## config.mk

```make
export PLATFORM = asap7
export DESIGN_NAME = ac97_frame_timer
export DESIGN_NICKNAME = d
export VERILOG_FILES = /design/src/rtl/ac97_pkg.sv /design/src/rtl/ac97_frame_timer.sv
export SDC_FILE = /design/constraint.sdc
export NUM_CORES = 1
export LEC_CHECK = 0
export ABC_AREA = 1
export BUFFER_PORTS_ARGS = -buffer_cell BUFx2_ASAP7_75t_R
export CAP_MARGIN = 20
export CORE_ASPECT_RATIO = 1.4
export CORE_UTILIZATION = 35
export CORNER = TC
export DETAILED_ROUTE_END_ITERATION = 10
export PLACE_DENSITY = 0.65
export SYNTH_ARGS = -nofsm -noshare
export SYNTH_HDL_FRONTEND = slang
export SYNTH_SLANG_ARGS = --single-unit
```

## constraint.sdc

```tcl
# times in ps, capacitances in fF
create_clock -name clk -period 430 [get_ports clk]
set_input_delay 64.5 -clock clk [delete_from_list [all_inputs] [get_ports clk]]
set_output_delay 64.5 -clock clk [all_outputs]
set_load 1 [all_outputs]
```

## src/rtl/ac97_pkg.sv

```systemverilog
// Shared constants, state encoding and slot geometry for the AC97 frame timer.
package ac97_pkg;

  localparam int unsigned FRAME_BITS   = 256;
  localparam int unsigned TAG_BITS     = 16;
  localparam int unsigned SLOT_BITS    = 20;
  localparam int unsigned NUM_IN_SLOTS = 5;
  localparam int unsigned CNT_W        = $clog2(FRAME_BITS);

  typedef enum logic [1:0] {
    ST_IDLE  = 2'd0,
    ST_RUN   = 2'd1,
    ST_DRAIN = 2'd2
  } state_e;

  // Last bit position of slot k within the frame (slot 0 is the tag).
  function automatic int unsigned slot_end(input int unsigned k);
    return TAG_BITS + SLOT_BITS * k - 1;
  endfunction

endpackage

```

## src/rtl/ac97_frame_timer.sv

```systemverilog
// AC97 frame timing generator: bit counter, run/drain FSM and registered
// decode of SYNC, slot latch enables, output load strobe and frame start.
module ac97_frame_timer
  import ac97_pkg::*;
#(
  parameter int unsigned LE_DLY   = 2,
  parameter int unsigned SYNC_LEN = 16
) (
  input  logic                    clk,
  input  logic                    rst,
  input  logic                    en,
  output logic                    sync,
  output logic [NUM_IN_SLOTS-1:0] out_le,
  output logic                    ld,
  output logic                    frame_start,
  output logic                    busy,
  output logic [CNT_W-1:0]        bit_cnt
);

  localparam logic [CNT_W-1:0] LAST_BIT = CNT_W'(FRAME_BITS - 1);
  localparam logic [CNT_W-1:0] SYNC_END = CNT_W'(SYNC_LEN);

  state_e                  state_q, state_d;
  logic [CNT_W-1:0]        cnt_q, cnt_d;
  logic [CNT_W-1:0]        bit_cnt_q, bit_cnt_d;
  logic                    sync_q, sync_d;
  logic                    ld_q, ld_d;
  logic                    fs_q, fs_d;
  logic                    busy_q, busy_d;
  logic [NUM_IN_SLOTS-1:0] le_q, le_d;
  logic [NUM_IN_SLOTS-1:0] le_hit;

  // Latch-enable compare points are fixed at elaboration.
  for (genvar k = 0; k < NUM_IN_SLOTS; k++) begin : g_le
    localparam int unsigned LE_POS = slot_end(k) + LE_DLY;
    assign le_hit[k] = (cnt_q == CNT_W'(LE_POS));
  end

  // Next state plus output decode; outputs are registered one cycle after
  // the internal counter, so ld leads the matching frame_start by one cycle.
  always_comb begin
    state_d   = state_q;
    cnt_d     = cnt_q;
    ld_d      = 1'b0;
    busy_d    = (state_q != ST_IDLE);
    bit_cnt_d = cnt_q;
    sync_d    = busy_d && (cnt_q < SYNC_END);
    fs_d      = busy_d && (cnt_q == '0);
    le_d      = busy_d ? le_hit : '0;

    case (state_q)
      ST_IDLE: begin
        cnt_d = '0;
        if (en) begin
          state_d = ST_RUN;
          ld_d    = 1'b1;
        end
      end
      ST_RUN: begin
        cnt_d = cnt_q + CNT_W'(1);
        if (!en) begin
          state_d = ST_DRAIN;
        end else if (cnt_q == LAST_BIT) begin
          ld_d = 1'b1;
        end
      end
      ST_DRAIN: begin
        cnt_d = cnt_q + CNT_W'(1);
        if (cnt_q == LAST_BIT) begin
          state_d = ST_IDLE;
          cnt_d   = '0;
        end
      end
      default: begin
        state_d = ST_IDLE;
        cnt_d   = '0;
      end
    endcase
  end

  always_ff @(posedge clk) begin
    if (rst) begin
      state_q   <= ST_IDLE;
      cnt_q     <= '0;
      bit_cnt_q <= '0;
      sync_q    <= 1'b0;
      ld_q      <= 1'b0;
      fs_q      <= 1'b0;
      busy_q    <= 1'b0;
      le_q      <= '0;
    end else begin
      state_q   <= state_d;
      cnt_q     <= cnt_d;
      bit_cnt_q <= bit_cnt_d;
      sync_q    <= sync_d;
      ld_q      <= ld_d;
      fs_q      <= fs_d;
      busy_q    <= busy_d;
      le_q      <= le_d;
    end
  end

  assign sync        = sync_q;
  assign out_le      = le_q;
  assign ld          = ld_q;
  assign frame_start = fs_q;
  assign busy        = busy_q;
  assign bit_cnt     = bit_cnt_q;

endmodule

```

==> out/qor.txt, run 1 <==
CTS
----------------------------------------------------------------------------
Number of buffers added by the clock tree synthesis step                   3
Largest buffer count on any clock path                                     2
Post-cts resize count                                                      0
CTS tree                                                                done
Hold buffer count at CTS                                                   0
Cell chosen for the clock root                                         BUFx2
Clock latency on the worst-skew pair                                   51 ps
TritonCTS sink count                                                      27
Post-CTS setup-driven buffer insertion count                               0
Reg clk slew, reported paths                                           43 ps
Maximum level of the CTS H-tree                                            1

FINISH
----------------------------------------------------------------------------
Antenna diode count                                                        0
Number of nets in the layout                                             149
Final standard cell area without fillers                            19.6 um2
Layout cell share with drive strength beyond 1                         32.4%
Synth-to-Final Area Change                                             17.7%
Final core area utilization                                            43.2%

SYNTH
----------------------------------------------------------------------------
Post-synthesis cell area                                            16.6 um2
Sequential share of the synthesized area                               47.4%
Share of synthesized registers carrying an async set or reset             0%
Leading cell type by number of instances after synthesis               INVx1
Share of the synthesized area in the top cell type                     47.4%
Prevailing post-synth register cell                                 DFFHQNx1
Number of nets produced by synthesis                                     129
Synth Area per Inst                                                0.132 um2
Count of distinct cell types in the synthesized netlist                   22
Biggest area contributors in the synthesized netlist            DFFHQNx1 47%, NOR2x1 13%, INVx1 7.6%
Number of synthesized register bits                                       27
Post-synthesis instance total                                            126
Warning count from the yosys run                                           1
Cell taking the most area after synthesis                           DFFHQNx1
Leading post-synthesis cells by instance count                  29 x INVx1, 27 x DFFHQNx1, 25 x NOR2x1

DRT
----------------------------------------------------------------------------
DRC errors left                                                            0
Via count of the routed design                                           888
Average wire length per cell after detail routing                    1.07 um
Iteration-0 DRC Markers                                                   12
Detail Route M3 WL                                                    114 um
Uppermost layer routed                                                    M5
Detail Route M4 WL                                                     12 um
Iteration count of the initial detailed-routing pass                       2
Remaining antenna violation count after routing                            0
Overall routed net length                                             217 um
Via density per instance                                                4.37
Routed M2 length                                                       78 um

TIMING
----------------------------------------------------------------------------
Final worst clock skew                                               5.25 ps
Endpoints failing setup                                                    0
Unrepaired setup endpoints after global routing                        false
Normalized max-slew margin                                             77.2%
Total negative setup slack                                              0 ps
Least-Margin Pin Slew                                                73.1 ps
Fin crit share                                                         54.7%
Clock period minus final worst setup slack                            235 ps
Final Slew Violations                                                      0
Achievable Freq                                                     4.25 GHz
Number of hold violations in the final report                              0

CRITICAL PATH
----------------------------------------------------------------------------
Arrival time reported for the critical path endpoint                  271 ps
Worst endpoint required time                                          466 ps
CP Max Fanout                                                              6
Type of origin of the critical path                                flip-flop
Critical setup path kind                                        flip-flop to flip-flop
Sort of element at the end of the critical path                    flip-flop

POWER
----------------------------------------------------------------------------
Part of the power in registers                                         62.5%
Relative contribution of combinational cells to total power             5.9%
Static leakage power                                                 16.3 nW
Pwr/cell area                                                    6210 nW/um2
Maximum vdd drop                                                     3840 uV
Total net switching power                                            26.1 uW
Relative contribution of the clock network to total power              31.6%
Internal portion of total power                                      95.3 uW
Net switching fraction of the power                                    21.5%

FLOORPLAN
----------------------------------------------------------------------------
Starting Density                                                       36.7%
Floorplan die area                                                  79.4 um2
Die width                                                            7.82 um
Cell row count                                                            29
Core Region                                                         45.2 um2
Die Span Y                                                           10.1 um
Count of boundary I/O pins                                                20

PLACED DESIGN
----------------------------------------------------------------------------
Dpl cell area                                                       19.1 um2
Count of buffers inserted at the top-level ports                          19
GP Congestion                                                          0.498
Post-detailed-placement half-perimeter wirelength                     183 um

GLOBAL ROUTING
----------------------------------------------------------------------------
Number of global-route vias before repair                                904
Global-route total usage across every layer                            3.68%
Maximum number of pins on one net before global-route repair              16
Total global routing overflow                                              0
First-pass GRT wire length                                            357 um

STATUS
----------------------------------------------------------------------------
Status                                                          complete, no violations

RUN
----------------------------------------------------------------------------
Max-capacitance violation count                                            0

WORST HOLD PATH
----------------------------------------------------------------------------
Path class of the lowest-slack min-delay path                   input port to flip-flop

-- cell families (layout without fill, tap and decap cells) --
logic type,after synthesis,count (layout),share of synthesized area (%)
DFF,27,27,47.4
xor gates and xnor gates,4,4,3.86
AOI/OAI and AO/OA,6,6,3.86
and+or+nand+nor,55,55,33.5
buffers and inverters,34,53,11.4
-- power by group through the flow --
stage,combinational (mW),clock [mW],sequential [mW]
floorplan,0.00627,0,0.0793
global placement,0.00720,0,0.0793
detailed placement,0.00725,0,0.0793
CTS,0.00727,0.0390,0.0759
global route,0.00754,0.0409,0.0759
finish,0.00718,0.0383,0.0759
-- layer usage --
metal  up-vias  track usage, %
M1         404               -
M2         438            6.21
M3          33            8.24
M4          13           0.918
M5           0            2.44
M6           0               0
M7           -               0
-- flip-flops by register name, summed over array words and instances, names as in the netlist --
signal / cells
state_q: 2
busy: 1
frame_start: 1
bit_cnt: 8
bit_cnt_d: 8
sync: 1
ld: 1
out_le: 5
-- cells in the final DEF (no fill, tap or decap) --
| cell type | count |
|---|---|
| AND2x2 | 7 |
| AND3x1 | 5 |
| AND3x4 | 2 |
| AND4x1 | 1 |
| AND4x2 | 1 |
| AND5x1 | 1 |
| AOI21x1 | 1 |
| BUFx10 | 1 |
| BUFx2 | 22 |
| DFFHQNx1 | 27 |
| INVx1 | 29 |
| INVx3 | 1 |
| NAND2x1 | 5 |
| NAND2x2 | 1 |
| NAND3x1 | 1 |
| NOR2x1 | 25 |
| NOR2x2 | 4 |
| NOR3x1 | 1 |
| OA21x2 | 4 |
| OAI21x1 | 1 |
| OR3x1 | 1 |
| XOR2x2 | 4 |
-- critical path, cell delays in order (launching register included) --
cell and delay [ps]:
DFFHQNx1 81, NOR2x2 33, NAND2x2 28, OA21x2 31, OAI21x1 29, NOR2x1 17
-- per-stage QoR --
| stage | hold WS [ps] | power, mW | setup WS, ps | cells |
|---|---|---|---|---|
| after floorplan | 63.2 | 0.0855 | 211 | 126 |
| after global placement | 66.8 | 0.0865 | 198 | 199 |
| after detailed placement | 66.8 | 0.0866 | 197 | 199 |
| after CTS | 27.1 | 0.122 | 193 | 203 |
| after global routing | 26.3 | 0.124 | 185 | 203 |
| final | 28.4 | 0.121 | 195 | 203 |
-- final cells by class --
| class | count | area [um2] |
|---|---|---|
| clock buffer | 4 | 0.423 |
| timing repair buffer | 19 | 1.39 |
| inverter | 30 | 1.34 |
| fill | 226 | 25.7 |
| sequential | 27 | 7.87 |
| tap | 58 | 1.69 |
| multi-input combinational | 65 | 6.84 |
-- final timing paths --
path,from,end,slack [ps],depth (start not counted)
hold / removal,en,state_q[0],28,2
setup reg to reg,bit_cnt_d[0],bit_cnt_d[3],195,5
hold reg to reg,state_q[1],state_q[0],64,1
setup / recovery,bit_cnt_d[0],bit_cnt_d[3],195,5
Power figures use the tool's default switching activity.
==> run 2: changes to the inputs <==
==> constraint.sdc (replaced) <==
# times in ps, capacitances in fF
create_clock -name clk -period 240 [get_ports clk]
set_input_delay 36 -clock clk [delete_from_list [all_inputs] [get_ports clk]]
set_output_delay 36 -clock clk [all_outputs]
set_load 1 [all_outputs]
==> out/qor.txt, run 2 (synthesis results as in run 1) <==
RUN
----------------------------------------------------------------------------
Max-capacitance violation count                                            0   unchanged

TIMING
----------------------------------------------------------------------------
Final worst clock skew                                               4.55 ps   -0.704 ps
Smallest setup slack after layout                                    24.3 ps   -171 ps
Final Slew Violations                                                      0   unchanged
Unrepaired setup endpoints after global routing                        false
Achievable Freq                                                     4.64 GHz   +9.0%
Total negative setup slack                                              0 ps   unchanged
Clock period minus final worst setup slack                            216 ps   -19.3 ps
Fin crit share                                                         89.9%   +35 points
Normalized max-slew margin                                             76.9%   -0.29 points
Least-Margin Pin Slew                                                74.0 ps   +0.932 ps
Endpoints failing setup                                                    0   unchanged
Number of hold violations in the final report                              0   unchanged

GLOBAL ROUTING
----------------------------------------------------------------------------
Number of global-route vias before repair                                943   +4.3%
First-pass GRT wire length                                            384 um   +7.6%
Global-route total usage across every layer                            3.96%   +0.28 points
Total global routing overflow                                              0   unchanged
Maximum number of pins on one net before global-route repair              16   unchanged

CTS
----------------------------------------------------------------------------
Cell chosen for the clock root                                         BUFx2
Reg clk slew, reported paths                                           44 ps   +2 ps
CTS tree                                                                done
Post-CTS setup-driven buffer insertion count                               0   unchanged
Clock latency on the worst-skew pair                                   51 ps   about the same
TritonCTS sink count                                                      27   unchanged
Maximum level of the CTS H-tree                                            1   unchanged
Number of buffers added by the clock tree synthesis step                   3   unchanged
Largest buffer count on any clock path                                     2   unchanged
Post-cts resize count                                                      0   unchanged

PLACED DESIGN
----------------------------------------------------------------------------
Number of instances in the placed design                                 206   +3.5%
Post-detailed-placement half-perimeter wirelength                     185 um   +1.0%
GP Congestion                                                          0.485   -2.6%
Count of buffers inserted at the top-level ports                          19   unchanged
Dpl cell area                                                       19.7 um2   +3.2%
Worst setup slack after placement                                    30.2 ps   -167 ps

CRITICAL PATH
----------------------------------------------------------------------------
Critical setup path kind                                        flip-flop to flip-flop
Delay contributed by the slowest stage of the critical path            78 ps   -2 ps
Top cell family by delay on the critical path                     flip-flops
Worst endpoint required time                                          276 ps   -189 ps
Sort of element at the end of the critical path                    flip-flop
Type of origin of the critical path                                flip-flop
Buffers and inverters on the worst path                                    0   unchanged
Cells along the critical path                                   NOR2x2 > NAND2x2 > OA21x2 > OAI21x1 > NOR2x1
CP Max Fanout                                                              6   unchanged
Critical-path cell with the highest stage delay                     DFFHQNx1
Arrival time reported for the critical path endpoint                  252 ps   -19 ps

FLOORPLAN
----------------------------------------------------------------------------
Cell row count                                                            29   unchanged
Core Region                                                         45.2 um2   unchanged
Count of boundary I/O pins                                                20   unchanged
Die Span Y                                                           10.1 um   unchanged
Die width                                                            7.82 um   unchanged
Floorplan die area                                                  79.4 um2   unchanged
Starting Density                                                       36.7%   unchanged

POWER
----------------------------------------------------------------------------
Pwr/cell area                                                   10,800 nW/um2   +74%
Static leakage power                                                 17.8 nW   +9.1%
Maximum vdd drop                                                     5000 uV   +30%

FINISH
----------------------------------------------------------------------------
Cell Count, Final, Fillers Out                                           211   +3.9%
Layout cell share with drive strength beyond 1                         35.9%   +3.5 points
Most frequent cells in the layout                               29 x INVx1, 27 x DFFHQNx1, 25 x NOR2x1, 23 x BUFx2
Count of fill cells added during filler insertion                        228   +0.88%
Most common library cell in the layout ignoring fill and taps          INVx1
Synth-to-Final Area Change                                             21.9%
Final core area utilization                                            44.7%   +1.5 points
Antenna diode count                                                        0   unchanged
Final standard cell area without fillers                            20.2 um2   +3.5%
Number of nets in the layout                                             157   +5.4%

DRT
----------------------------------------------------------------------------
Detail Route M4 WL                                                     13 um   +8.3%
Detail Route M3 WL                                                    118 um   +3.5%
Overall routed net length                                             220 um   +1.4%
Via count of the routed design                                           919   +3.5%
Iteration count of the initial detailed-routing pass                       2   unchanged
Via density per instance                                                4.36   -0.43%
Uppermost layer routed                                                    M5
DRC errors left                                                            0   unchanged
Iteration-0 DRC Markers                                                   28   +16
Remaining antenna violation count after routing                            0   unchanged
Routed M2 length                                                       73 um   -6.4%
Average wire length per cell after detail routing                    1.04 um   -2.5%

WORST HOLD PATH
----------------------------------------------------------------------------
Path class of the lowest-slack min-delay path                   input port to flip-flop

STATUS
----------------------------------------------------------------------------
Status                                                          complete, no violations

==> run 2: cell types whose count changed in the layout (fill, tap and decap cells not counted) <==
| cell | change |
|---|---|
| BUFx3 | +7 |
| BUFx2 | +1 |
==> run 2: what timing repair did <==
action                                  4_1_cts  5_1_grt
hold endpoints to repair                      1        0
hold buffers                                  1        0
endpoints found under the setup margin        0        0
==> run 2: power by group <==
part	leakage (nW)	switching (mW)	total, mW	internal (mW)
sequential	5.95	0.00129	0.136	0.134
clock	0.512	0.0392	0.0697	0.0305
combinational	11.3	0.00743	0.0138	0.00640
total	17.8	0.0480	0.219	0.171
==> run 2: worst paths after layout <==
path,cells past startpoint,start,slack (ps),endpoint
setup / recovery,5,bit_cnt_d[1],24,state_q[1]
hold / removal,2,rst,7,bit_cnt[6]
setup reg to reg,5,bit_cnt_d[1],24,state_q[1]
hold reg to reg,1,state_q[1],65,state_q[0]
==> run 2: layout make-up <==
class                   instances  area [um2]  share of cell area [%]
flip-flops and latches         27        7.87                    38.9
multi-input cells              65        6.84                    33.8
repair buffers                 27        2.07                    10.2
well taps                      58        1.69                    8.36
inverters                      30        1.34                    6.63
clock buffers                   4       0.423                    2.09
==> run 2: worst register-to-register path, stage delays in order (launching register included) <==
cell	delay (ps)
DFFHQNx1	78
NOR2x2	21
NAND2x2	23
OA21x2	31
OAI21x1	30
NOR2x1	18
==> run 2: through the flow <==
stage                     power, mW  hold slack, ps
final                         0.219            7.09
after global routing          0.225            5.59
after CTS                     0.221            6.99
after detailed placement      0.156            61.8
after global placement        0.155            61.1
after floorplan               0.153            41.5
==> run 2: layer usage <==
layer,vias to the layer above,track usage (%)
M1,420,-
M2,451,6.80
M3,35,8.80
M4,13,0.864
M5,0,2.71
M6,0,0
M7,-,0
==> run 3: changes to the inputs <==
--- a/config.mk
+++ b/config.mk
@@ -8,11 +8,12 @@
 export ABC_AREA = 1
 export BUFFER_PORTS_ARGS = -buffer_cell BUFx2_ASAP7_75t_R
 export CAP_MARGIN = 20
-export CORE_ASPECT_RATIO = 1.4
+export CELL_PAD_IN_SITES_DETAIL_PLACEMENT = 0
+export CELL_PAD_IN_SITES_GLOBAL_PLACEMENT = 1
 export CORE_UTILIZATION = 35
 export CORNER = TC
 export DETAILED_ROUTE_END_ITERATION = 10
-export PLACE_DENSITY = 0.65
+export PLACE_DENSITY = 0.76
 export SYNTH_ARGS = -nofsm -noshare
 export SYNTH_HDL_FRONTEND = slang
 export SYNTH_SLANG_ARGS = --single-unit
==> out/qor.txt, run 3 (synthesis results as in run 1) <==
STATUS
----------------------------------------------------------------------------
Status                                                          complete, no violations

GLOBAL ROUTING
----------------------------------------------------------------------------
Global-route total usage across every layer                            3.80%   -0.16 points
Maximum number of pins on one net before global-route repair              15   -1
Total global routing overflow                                              0   unchanged
First-pass GRT wire length                                            370 um   -3.6%
Number of global-route vias before repair                                913   -3.2%

FINISH
----------------------------------------------------------------------------
Most common library cell in the layout ignoring fill and taps          INVx1
Cell Count, Final, Fillers Out                                           203   -3.8%
Final core area utilization                                            42.9%   -1.8 points
Most frequent cells in the layout                               29 x INVx1, 27 x DFFHQNx1, 25 x NOR2x1, 24 x BUFx2
Synth-to-Final Area Change                                             19.7%
Number of nets in the layout                                             157   unchanged
Layout cell share with drive strength beyond 1                         35.9%   unchanged
Antenna diode count                                                        0   unchanged
Final standard cell area without fillers                            19.9 um2   -1.8%

TIMING
----------------------------------------------------------------------------
Least-Margin Pin Slew                                                73.4 ps   -0.615 ps
Smallest setup slack after layout                                    25.3 ps   +1.00 ps
Number of hold violations in the final report                              0   unchanged
Total negative setup slack                                              0 ps   unchanged
Fin crit share                                                         89.5%   -0.42 points
Unrepaired setup endpoints after global routing                        false
Endpoints failing setup                                                    0   unchanged
Normalized max-slew margin                                             77.1%   +0.19 points
Final worst clock skew                                               4.74 ps   +0.191 ps
Clock period minus final worst setup slack                            215 ps   -1.00 ps
Achievable Freq                                                     4.66 GHz   +0.47%
Worst Hold Slack                                                     8.38 ps   +1.29 ps
Final Slew Violations                                                      0   unchanged

CRITICAL PATH
----------------------------------------------------------------------------
Arrival time reported for the critical path endpoint                  250 ps   -2 ps
Slack of the worst reg-to-reg path                                     25 ps   about the same
CP Max Fanout                                                              6   unchanged
Sort of element at the end of the critical path                    flip-flop
Critical setup path kind                                        flip-flop to flip-flop
Type of origin of the critical path                                flip-flop
Cells along the critical path                                   NOR2x2 > NAND2x2 > OA21x2 > OAI21x1 > NOR2x1
Worst endpoint required time                                          275 ps   about the same
Delay contributed by the slowest stage of the critical path            78 ps   about the same
Critical-path cell with the highest stage delay                     DFFHQNx1

POWER
----------------------------------------------------------------------------
Static leakage power                                                 17.5 nW   -1.3%
Pwr/cell area                                                   10,200 nW/um2   -5.5%
Maximum vdd drop                                                     2620 uV   -48%
Power after layout                                                    204 uW   -7.2%

CTS
----------------------------------------------------------------------------
CTS tree                                                                done
Maximum level of the CTS H-tree                                            1   unchanged
Clock latency on the worst-skew pair                                   50 ps   about the same
Cell chosen for the clock root                                         BUFx2
Largest buffer count on any clock path                                     2   unchanged
Post-cts resize count                                                      0   unchanged
Hold buffer count at CTS                                                   1   unchanged
Number of buffers added by the clock tree synthesis step                   3   unchanged
Post-CTS setup-driven buffer insertion count                               0   unchanged
TritonCTS sink count                                                      27   unchanged
Reg clk slew, reported paths                                           43 ps   about the same

DRT
----------------------------------------------------------------------------
Via density per instance                                                4.49   +3.0%
Iteration count of the initial detailed-routing pass                       2   unchanged
Via count of the routed design                                           911   -0.87%
Iteration-0 DRC Markers                                                   25   -11%
Overall routed net length                                             221 um   +0.45%
Remaining antenna violation count after routing                            0   unchanged
Average wire length per cell after detail routing                    1.09 um   +4.4%
DRC errors left                                                            0   unchanged

PLACED DESIGN
----------------------------------------------------------------------------
GP Congestion                                                          0.481   -0.76%
Number of instances in the placed design                                 198   -3.9%
Post-detailed-placement half-perimeter wirelength                     190 um   +2.7%
Count of buffers inserted at the top-level ports                          19   unchanged
Worst setup slack after placement                                    29.7 ps   -0.536 ps
Dpl cell area                                                       19.5 um2   -1.2%

FLOORPLAN
----------------------------------------------------------------------------
Floorplan die area                                                  79.0 um2   -0.48%
Starting Density                                                       35.9%   -0.83 points
Count of boundary I/O pins                                                20   unchanged
Core Region                                                         46.3 um2   +2.3%
Cell row count                                                            25   -14%
Die Span Y                                                           8.89 um   -12%
Die width                                                            8.89 um   +14%

RUN
----------------------------------------------------------------------------
Max-capacitance violation count                                            0   unchanged

WORST HOLD PATH
----------------------------------------------------------------------------
Path class of the lowest-slack min-delay path                   input port to flip-flop

[run 3: cell types whose count changed in the layout (fill, tap and decap cells not counted)]
cell,change
BUFx10,-1
BUFx2,+1
[run 3: path summary, 6_finish.rpt]
check                             startpoint      endpoint  cells after the start
worst max-delay path            bit_cnt_d[1]  bit_cnt_d[5]                      5
worst min-delay path                     rst    bit_cnt[6]                      2
worst max register to register  bit_cnt_d[1]  bit_cnt_d[5]                      5
worst min register to register    state_q[1]    state_q[0]                      1
[run 3: layout make-up]
cell class | instances | area, um2
clock buffers | 4 | 0.292
inverters | 30 | 1.34
flip-flops and latches | 27 | 7.87
well taps | 50 | 1.46
multi-input cells | 65 | 6.84
fillers | 239 | 26.4
repair buffers | 27 | 2.07
[run 3: critical path: cells and delay by family (launching register included)]
family | cells | cell delay (ps)
flops | 1 | 78
simple gates | 3 | 61
compound gates | 2 | 60
[run 3: where the power goes]
group / total [mW] / internal (mW) / switching, mW
Clock: 0.0539 / 0.0171 / 0.0368
Combinational: 0.0139 / 0.00641 / 0.00753
Sequential: 0.136 / 0.134 / 0.00128
Total: 0.203 / 0.158 / 0.0456
[run 3: metal layers]
layer	wire [um]	track usage, %	share of wire, %	up-vias
M4	10	1.06	4.5	14
M3	108	7.76	49	27
M2	87	7.30	39	450
M5	15	2.44	6.8	0
M7	0	0	0	-
M6	0	0	0	0
M1	-	-	-	420
